==> config.mk <==
export PLATFORM = asap7
export DESIGN_NAME = dds_quad_fold
export DESIGN_NICKNAME = d
export VERILOG_FILES = /design/src/rtl/dds_quad_fold.sv
export SDC_FILE = /design/constraint.sdc
export NUM_CORES = 1
export LEC_CHECK = 0
export BUFFER_PORTS_ARGS = -buffer_cell BUFx4_ASAP7_75t_R
export CORE_MARGIN = 1.5
export CORE_UTILIZATION = 50
export CORNER = BC
export CTS_CLUSTER_DIAMETER = 15
export CTS_CLUSTER_SIZE = 28
export DETAILED_ROUTE_END_ITERATION = 12
export PLACE_DENSITY = 0.73
export SLEW_MARGIN = 20
export SYNTH_ARGS = -nofsm -noshare
export SYNTH_HDL_FRONTEND = slang
export SYNTH_SLANG_ARGS = --single-unit
==> constraint.sdc <==
# times in ps, capacitances in fF
create_clock -name clk -period 280 [get_ports clk]
set_input_delay 14 -clock clk [delete_from_list [all_inputs] [get_ports clk]]
set_output_delay 14 -clock clk [all_outputs]
set_load 0.5 [all_outputs]
==> src/rtl/dds_quad_fold.sv <==
// Two-stage DDS address generator: phase offset add, then quarter-wave fold
// (or full-table pass-through) for the I channel and a 90-degree-shifted Q channel.
module dds_quad_fold #(
  parameter int PHASE_W = 10,
  parameter int ADDR_W  = 8
) (
  input  logic               clk,
  input  logic               rst_n,
  input  logic               in_valid,
  input  logic [PHASE_W-1:0] phase,
  input  logic [PHASE_W-1:0] phase_ofs,
  input  logic               mode,
  input  logic               quad_en,
  output logic               out_valid,
  output logic [ADDR_W-1:0]  addr_i,
  output logic               neg_i,
  output logic [ADDR_W-1:0]  addr_q,
  output logic               neg_q,
  output logic               zc_i
);

  localparam logic [PHASE_W-1:0] QUARTER = {2'b01, {(PHASE_W-2){1'b0}}};

  logic [PHASE_W-1:0] p_sum;
  logic [PHASE_W-1:0] p_i_reg;
  logic [PHASE_W-1:0] p_q_reg;
  logic               mode_reg;
  logic               quad_en_reg;
  logic               v1_reg;

  logic [1:0][PHASE_W-1:0] ch_phase;
  logic [1:0][ADDR_W-1:0]  ch_addr;
  logic [1:0]              ch_neg;
  logic [1:0]              quad_i;

  logic              out_valid_reg;
  logic [ADDR_W-1:0] addr_i_reg;
  logic              neg_i_reg;
  logic [ADDR_W-1:0] addr_q_reg;
  logic              neg_q_reg;
  logic              zc_reg;
  logic [1:0]        prev_quad_reg;
  logic              no_hist_reg;

  assign p_sum = phase + phase_ofs;

  // Stage 1: wrapped phase sum; Q channel leads I by a quarter turn.
  always_ff @(posedge clk or negedge rst_n) begin
    if (!rst_n) begin
      p_i_reg     <= '0;
      p_q_reg     <= '0;
      mode_reg    <= 1'b0;
      quad_en_reg <= 1'b0;
      v1_reg      <= 1'b0;
    end else begin
      v1_reg <= in_valid;
      if (in_valid) begin
        p_i_reg     <= p_sum;
        p_q_reg     <= p_sum + QUARTER;
        mode_reg    <= mode;
        quad_en_reg <= quad_en;
      end
    end
  end

  assign ch_phase[0] = p_i_reg;
  assign ch_phase[1] = p_q_reg;
  assign quad_i      = p_i_reg[PHASE_W-1 -: 2];

  genvar gi;
  generate
    for (gi = 0; gi < 2; gi++) begin : g_fold
      logic [1:0]        quad;
      logic [ADDR_W-1:0] frac;
      logic [ADDR_W-1:0] full;

      assign quad = ch_phase[gi][PHASE_W-1 -: 2];
      assign frac = ch_phase[gi][PHASE_W-3 -: ADDR_W];
      assign full = ch_phase[gi][PHASE_W-1 -: ADDR_W];

      // Odd quadrants run the table backwards: (2^ADDR_W-1) - a is just ~a.
      assign ch_addr[gi] = mode_reg ? full : (quad[0] ? ~frac : frac);
      assign ch_neg[gi]  = ~mode_reg & quad[1];
    end
  endgenerate

  // Stage 2: outputs move only on a valid stage-1 sample, zc_i is a single-cycle pulse.
  always_ff @(posedge clk or negedge rst_n) begin
    if (!rst_n) begin
      out_valid_reg <= 1'b0;
      addr_i_reg    <= '0;
      neg_i_reg     <= 1'b0;
      addr_q_reg    <= '0;
      neg_q_reg     <= 1'b0;
      zc_reg        <= 1'b0;
      prev_quad_reg <= 2'd0;
      no_hist_reg   <= 1'b1;
    end else begin
      out_valid_reg <= v1_reg;
      zc_reg        <= 1'b0;
      if (v1_reg) begin
        addr_i_reg    <= ch_addr[0];
        neg_i_reg     <= ch_neg[0];
        addr_q_reg    <= quad_en_reg ? ch_addr[1] : '0;
        neg_q_reg     <= quad_en_reg & ch_neg[1];
        zc_reg        <= ~no_hist_reg && (prev_quad_reg == 2'd3) && (quad_i == 2'd0);
        prev_quad_reg <= quad_i;
        no_hist_reg   <= 1'b0;
      end
    end
  end

  assign out_valid = out_valid_reg;
  assign addr_i    = addr_i_reg;
  assign neg_i     = neg_i_reg;
  assign addr_q    = addr_q_reg;
  assign neg_q     = neg_q_reg;
  assign zc_i      = zc_reg;

endmodule

==> run_results.csv, run 1 <==
group,metric,value,unit
worst_setup_path,crit_slowest_cell,"OA211x2",
die,fp.dieW,11.3,microns
detailed_routing,drc,0,
die,core_area,67.4,sq um
worst_setup_path,critPathTopFamily,"compound AO/OA/AOI/OAI gates",
sta,period_needed,201,ps
cts,clk_latency,37,ps
cts,cts_tree,"done",
synth,synth.distinct_cells,32,
synth,ys_top_cells_by_area,"DFFASRHQNx1 41%, XNOR2x2 7.8%, XOR2x2 6.5%",
global_routing,grt_pass1_wl,1020,microns
synth,synth-seq-cells,38,
synth,synth-seq-area-share,41.5,%
synth,synth.avg_cell_area,0.146,sq um
detailed_routing,drt_iter0_markers,84,
power,vdd_ir_drop_max,2670,uV
worst_setup_path,critical-path-max-stage-delay,29,ps
detailed_routing,drtPass1Iterations,3,
worst_setup_path,cp.required,304,ps
die,start_util,51.6,%
sta,tns,0,ps
place,dp_cells,371,
cts,cts_buffers,5,
place,dp_hpwl,468,microns
synth,netlist_instances,238,
finish,largest_register_ffs,10,
min_path,hold_path.class,"in -> async",
synth,synth_largest_area_cell,"DFFASRHQNx1",
cts,root_buffer,"BUFx2",
die,boundaryPins,45,
outcome,status,"complete, no violations",
worst_setup_path,cp_num_buf_inv,2,
finish,nNetsFinal,350,
synth,yosys_warnings,1,
worst_setup_path,end_kind,"register",
sta,finalHoldViolCount,0,
worst_setup_path,worstSetupPathType,"in -> reg",
worst_setup_path,worst_setup_path_start_kind,"input pin",
global_routing,grt_pass1_vias,2298,
detailed_routing,finalWirelength,589,microns
sta,max_clock_freq,4990,MHz
cts,ctsResizeCount,0,
cts,clk_path_buf_depth,2,
finish,syn_to_final_growth,23.8,%
finish,layoutNonFillerInstCount,384,
place,place_ws,40.2,ps
place,gp_congestion,0.527,
power,p_leak,22.9,nW
worst_setup_path,critPathArrivalTime,224,ps
synth,ys.flop_type,"DFFASRHQNx1",
detailed_routing,final_antenna_net_count,0,
flow_run,cap_violations,0,
sta,setup_ws,79.5,ps
sta,fin_skew,2.58,ps
detailed_routing,viasPerCell,6.11,
place,port_buffers,44,
cts,hold_buffers,6,
finish,final_cell_mix,"44 x BUFx4, 38 x DFFASRHQNx1, 38 x TIEHIx1",
worst_setup_path,path_cells,"BUFx4 > AND2x2 > FAx1 > INVx1 > AO21x1 > AO221x1 > OA211x2 > OR4x1 > XOR2x2 > OA21x2",
power,p_total,0.598,mW
cts,h-tree-depth,2,
sta,slew_headroom,71.8,%
cts,postCtsSetupRepairBufs,0,
detailed_routing,avgRoutedWirePerCell,1.53,microns
cts,cts.clk_slew.worst_paths,22,ps
sta,drv_slew,0,
die,dieHeight,11.3,microns
global_routing,track_usage,6.11,%
sta,setup_viol,0,
synth,syn-cell-area,34.7,sq um
worst_setup_path,cp_max_fo,4,
sta,fin_crit_sh,71.6,%
die,std_cell_rows,30,
sta,worst_slew_pin_slew,90.1,ps
global_routing,grt_max_degree,21,
die,design.die.area,128,sq um
detailed_routing,vias,2346,
sta,rsz0062_at_grt,"false",
synth,ys_async_sr_fraction,100,%
synth,yosysTopAreaCellShare,41.5,%
global_routing,gr-total-overflow,0,
finish,antennaDiodeCount,0,
finish,drive_gt1_share,41.7,%
finish,final_common_cell,"BUFx4",
cts,cts.sinks,38,
power,powerDensity,13900,nW/um^2
per-stage QoR:
step,utilization (%),area [sq um],hold WS [ps]
finish,63.8,43.0,2.21
global route,63.8,43.0,0.345
CTS,63.8,43.0,1.43
detailed placement,62.4,42.0,27.2
global placement,62.4,42.0,28.3
floorplan,-,36.4,-11.8
cells by family (layout without fill, tap and decap cells):
kind of cell             Yosys count  in the layout  synth area share, %
AO/OA/AOI/OAI                     61             61                 19.5
XOR/XNOR                          31             31                 14.3
adder cells (fa/ha/maj)            7              7                 2.85
buffers and inverters             39             88                 5.75
flip-flops                        38             38                 41.5
other                              1             38                0.126
AND/OR/NAND/NOR                   61             61                 16.0
routing by layer:
layer	wire, microns	global-route usage [%]	vias to the layer above
M2	226	13.3	1267
M6	0	0	0
M7	0	0	-
M1	-	-	934
M3	284	12.0	127
M5	21	2.41	0
M4	57	2.27	18
cell type report:
class                           count  area (sq um)
Fill cell                         376          24.4
Multi-Input combinational cell    160          18.3
Sequential cell                    38          14.4
Timing Repair Buffer               52          5.10
Tap cell                           60          1.75
Tie cell                           38          1.66
Inverter                           29          1.27
Clock buffer                        7         0.510
power by group:
group	switching (mW)	internal (mW)	leakage, nW
combinational	0.0967	0.162	18.2
clock	0.0616	0.0332	0.304
sequential	0.0321	0.212	4.38
total	0.190	0.408	22.9
cell usage after synthesis, types with 5 or more instances:
cell type    count
XNOR2x2         17
OA211x2          9
DFFASRHQNx1     38
AO32x1           9
XOR2x2          14
NOR2x1           8
BUFx2           10
AO21x1          19
OR2x2            5
MAJx2            6
AND3x1           6
INVx1           29
NAND2x1         24
AND2x2           9
OA21x2          10
worst paths after layout:
kind / depth (start not counted) / from / slack (ps) / to
hold reg to reg: 1 / no_hist_reg / 38 / no_hist_reg
min in group clk: 3 / quad_en / 3 / quad_en_reg
max in group asynchronous: 4 / rst_n / 225 / addr_i[2]
setup / recovery: 10 / phase[0] / 79 / p_q_reg[9]
setup reg to reg: 4 / mode_reg / 111 / addr_q[6]
hold / removal: 3 / rst_n / 2 / quad_en_reg
worst register-to-register path: cells and delay by family (launching register included):
| family | cells | stage delay [ps] |
|---|---|---|
| buffers and inverters | 1 | 45 |
| flip-flops | 1 | 45 |
| AO/OA/AOI/OAI | 1 | 16 |
| XOR/XNOR | 1 | 25 |
| AND/OR/NAND/NOR | 1 | 28 |
Power figures use the tool's default switching activity.
==> inputs of run 2 (changes only) <==
- PLACE_DENSITY: 0.73 -> 0.76
- clock period: 280 -> 170 ps (I/O delays scaled with it)
==> run_results.csv, run 2 (synthesized netlist as in run 1, its figures left out) <==
group,metric,value,unit
outcome,status,"complete, no violations",
sta,drv_slew,0,
sta,period_needed,169,ps
flow_run,cap_violations,0,
worst_setup_path,critPathTopFamily,"compound AO/OA/AOI/OAI gates",
sta,worst_slew_pin_slew,117,ps
cts,clk_path_buf_depth,2,
detailed_routing,drt_iter0_markers,55,
finish,final_cell_mix,"42 x BUFx4, 38 x DFFASRHQNx1, 38 x TIEHIx1",
finish,nNetsFinal,390,
cts,root_buffer,"BUFx2",
cts,h-tree-depth,2,
place,dp_hpwl,483,microns
finish,antennaDiodeCount,0,
die,std_cell_rows,30,
place,port_buffers,44,
detailed_routing,drc,0,
worst_setup_path,worstSetupPathType,"in -> reg",
worst_setup_path,critical-path-max-stage-delay,28,ps
sta,finalHoldViolCount,0,
cts,cts.sinks,38,
global_routing,track_usage,5.78,%
sta,fin_skew,3.74,ps
detailed_routing,vias,2453,
worst_setup_path,worst_setup_path_start_kind,"input pin",
worst_setup_path,cp.required,195,ps
sta,fin_crit_sh,99.4,%
cts,cts_tree,"done",
finish,syn_to_final_growth,35.8,%
sta,slew_headroom,63.3,%
die,fp.dieW,11.3,microns
detailed_routing,finalWirelength,579,microns
place,gp_congestion,0.542,
cts,cts_buffers,5,
worst_setup_path,rr_startpoint,"v1_reg",
worst_setup_path,startpoint,"phase_ofs[0]",
global_routing,grt_max_degree,39,
global_routing,gr-total-overflow,0,
min_path,hold_path.class,"in -> reg",
finish,final_common_cell,"BUFx4",
power,p_leak,26.4,nW
power,p_total,1.09,mW
detailed_routing,wl_m2,236,microns
min_path,min_from,"phase_ofs[0]",
cts,cts.clk_slew.worst_paths,23,ps
cts,clk_latency,38,ps
worst_setup_path,cp_num_buf_inv,2,
detailed_routing,drtPass1Iterations,4,
die,dieHeight,11.3,microns
detailed_routing,avgRoutedWirePerCell,1.36,microns
sta,rsz0062_at_grt,"true",
die,core_area,67.4,sq um
worst_setup_path,crit_slowest_cell,"OR4x1",
worst_setup_path,critPathArrivalTime,194,ps
cts,postCtsSetupRepairBufs,0,
detailed_routing,viasPerCell,5.77,
power,vdd_ir_drop_max,5270,uV
global_routing,grt_pass1_vias,2341,
worst_setup_path,cp_max_fo,2,
detailed_routing,m3_length,283,microns
worst_setup_path,end_kind,"register",
finish,largest_register_ffs,10,
worst_setup_path,path_cells,"BUFx6f > AND2x4 > FAx1 > INVx1 > AO21x1 > AO221x1 > OA211x2 > OR4x1 > XOR2x2 > OA21x2",
detailed_routing,final_antenna_net_count,0,
detailed_routing,wl_m4,37,microns
die,design.die.area,128,sq um
die,start_util,51.6,%
die,boundaryPins,45,
global_routing,grt_pass1_wl,980,microns
power,powerDensity,23100,nW/um^2
finish,drive_gt1_share,48.2,%
sta,setup_viol,0,
sta,max_clock_freq,5920,MHz
sta,tns,0,ps
==> run 2: area by class of cell <==
| cell class | count | area [sq um] |
|---|---|---|
| tap | 60 | 1.75 |
| inverter | 29 | 1.27 |
| timing repair buffer | 92 | 8.89 |
| fill | 337 | 20.2 |
| clock buffer | 8 | 0.846 |
| tie | 38 | 1.66 |
| multi-input combinational | 160 | 18.4 |
| sequential | 38 | 14.4 |
==> run 2: power breakdown <==
part,switching (mW),internal [mW]
logic,0.171,0.302
clock network,0.105,0.113
registers,0.0483,0.350
total,0.324,0.765
==> run 2: worst min-delay path: stages <==
cell,delay [ps]
BUFx6f,9
BUFx3,13
NOR2x1,6
OA21x2,15
AOI21x1,5
==> run 2: through the flow <==
step	setup slack, ps	util [%]	cells	hold slack [ps]	cell area [sq um]
after global placement	-46.9	67.8	409	22.7	45.7
after detailed placement	-48.4	67.8	409	22.4	45.7
final	0.988	70.0	425	5.53	47.2
after floorplan	-31.4	-	275	-17.3	36.4
after global routing	-1.70	70.0	425	4.27	47.2
after CTS	-6.54	70.0	425	4.33	47.2
==> run 2: worst paths after layout <==
kind	slack, ps	to	depth (start not counted)
setup reg to reg	12	addr_i[0]	3
hold / removal	6	p_i_reg[0]	5
min in group asynchronous	16	zc_i	3
hold reg to reg	38	no_hist_reg	1
max in group asynchronous	108	no_hist_reg	3
setup / recovery	1	p_q_reg[9]	10
==> run 2: metal layers <==
layer	GRT usage [%]	share of wire [%]
M2	12.6	41
M7	0	0
M4	1.56	6.4
M3	11.7	49
M5	2.31	3.8
M6	0	0
==> run 2: repair_timing <==
item                                    in CTS  in global routing
endpoints found under the hold margin       47                  0
hold buffers                                 8                  0
pin swaps                                    6                  5
resized for setup                            4                  0
endpoints found under the setup margin       1                  1
==> inputs of run 3 (changes only) <==
- PLACE_DENSITY: 0.76 -> 0.82
==> run_results.csv, run 3 (synthesized netlist as in run 1, its figures left out) <==
group,metric,value,unit
worst_setup_path,r2r-end,"addr_i[7]",
cts,cts_tree,"done",
power,powerDensity,23200,nW/um^2
worst_setup_path,end_kind,"register",
worst_setup_path,reg2reg_depth,4,
sta,setup_viol,0,
die,start_util,51.6,%
global_routing,track_usage,5.86,%
place,dp_hpwl,488,microns
place,place_ws,-48.2,ps
finish,nNetsFinal,388,
die,design.die.area,128,sq um
die,std_cell_rows,30,
detailed_routing,wl_m2,230,microns
finish,final_common_cell,"BUFx4",
global_routing,grt_pass1_vias,2366,
power,vdd_ir_drop_max,4950,uV
detailed_routing,vias,2437,
finish,largest_register_ffs,10,
worst_setup_path,startpoint,"phase_ofs[0]",
finish,postLayoutCoreUtil,69.7,%
global_routing,grt_max_degree,39,
cts,cts_buffers,5,
finish,regArea,14.4,sq um
sta,max_clock_freq,5930,MHz
die,core_area,67.4,sq um
flow_run,cap_violations,0,
finish,final_cell_mix,"42 x BUFx4, 38 x DFFASRHQNx1, 38 x TIEHIx1",
sta,fin_skew,3.43,ps
min_path,hold_path.class,"in -> reg",
worst_setup_path,critPathArrivalTime,194,ps
detailed_routing,wl_m4,48,microns
finish,fill_cells,353,
cts,clk_latency,39,ps
cts,cts.sinks,38,
power,p_total,1.09,mW
detailed_routing,drc,0,
detailed_routing,avgRoutedWirePerCell,1.37,microns
cts,postCtsSetupRepairBufs,0,
sta,rsz0062_at_grt,"true",
worst_setup_path,r2r_setup_slack,13,ps
detailed_routing,finalWirelength,581,microns
power,p_leak,26.2,nW
detailed_routing,final_antenna_net_count,0,
die,fp.dieW,11.3,microns
cts,root_buffer,"BUFx2",
sta,drv_slew,0,
finish,drive_gt1_share,47.9,%
outcome,status,"complete, no violations",
sta,finalHoldViolCount,0,
global_routing,grt_pass1_wl,998,microns
detailed_routing,drt_iter0_markers,45,
detailed_routing,m3_length,288,microns
worst_setup_path,worstSetupPathType,"in -> reg",
place,dp_cells,407,
finish,layoutNonFillerInstCount,423,
sta,slew_headroom,63.2,%
sta,worst_slew_pin_slew,118,ps
sta,period_needed,169,ps
finish,multiInputGateArea,18.4,sq um
die,dieHeight,11.3,microns
worst_setup_path,worst_setup_path_start_kind,"input pin",
detailed_routing,viasPerCell,5.76,
worst_setup_path,cp.required,196,ps
detailed_routing,drtPass1Iterations,2,
worst_setup_path,cp_max_fo,2,
worst_setup_path,worstSetupEndpoint,"p_q_reg[9]",
worst_setup_path,rr_startpoint,"p_i_reg[8]",
sta,fin_crit_sh,99.2,%
cts,clk_path_buf_depth,2,
place,port_buffers,44,
cts,h-tree-depth,2,
finish,syn_to_final_growth,35.1,%
global_routing,gr-total-overflow,0,
sta,setup_ws,1.37,ps
place,gp_congestion,0.530,
finish,antennaDiodeCount,0,
die,boundaryPins,45,
cts,cts.clk_slew.worst_paths,23,ps
[run 3: changes by cell type in the layout (fill, tap and decap cells not counted)]
cell / change
BUFx3: -1
BUFx6f: -1
[run 3: final cells by class]
| cell class | instances | area share (%) |
|---|---|---|
| well taps | 60 | 3.73 |
| flip-flops and latches | 38 | 30.7 |
| multi-input cells | 160 | 39.1 |
| tie cells | 38 | 3.54 |
| repair buffers | 90 | 18.4 |
| inverters | 29 | 2.70 |
| clock buffers | 8 | 1.80 |
[run 3: what timing repair did]
item                                    CTS  global route
endpoints found under the setup margin    1             1
gates resized for setup                   4             0
pin swaps                                 6             5
hold buffers                              8             0
hold endpoints to repair                 48             0
[run 3: how the worst min path moves through the flow]
stage / start / to / cells after the start
after floorplan: rst_n / no_hist_reg / 0
after global placement: rst_n / zc_i / 1
after detailed placement: rst_n / addr_i[6] / 1
after CTS: phase_ofs[0] / p_i_reg[0] / 5
after global routing: phase_ofs[0] / p_i_reg[0] / 5
final: phase_ofs[0] / p_i_reg[0] / 5
[run 3: power by group]
group / internal [mW] / switching [mW] / leakage (nW)
Combinational: 0.300 / 0.170 / 21.2
Clock: 0.113 / 0.105 / 0.641
Sequential: 0.350 / 0.0508 / 4.38
Total: 0.763 / 0.326 / 26.2
[run 3: worst max-delay path, cell delays in order]
cell and delay, ps:
BUFx6f 10, AND2x4 14, FAx1 18, INVx1 8, AO21x1 18, AO221x1 23, OA211x2 27, OR4x1 28
XOR2x2 26, OA21x2 14
[run 3: metrics by stage]
step                area, sq um  TNS, ps  hold slack (ps)
floorplan                  36.4    -63.6            -17.3
CTS                        46.9    -6.30             3.35
finish                     46.9        0             3.67
global route               46.9    -1.00             3.04
detailed placement         45.4     -154             22.4
global placement           45.4     -149             22.5
[run 3: layer usage]
| metal | up-vias | global-route usage (%) | share of wire [%] |
|---|---|---|---|
| M5 | 0 | 1.65 | 2.4 |
| M4 | 17 | 2.20 | 8.3 |
| M6 | 0 | 0 | 0 |
| M2 | 1314 | 12.3 | 40 |
| M7 | - | 0 | 0 |
| M1 | 1011 | - | - |
| M3 | 95 | 12.3 | 50 |
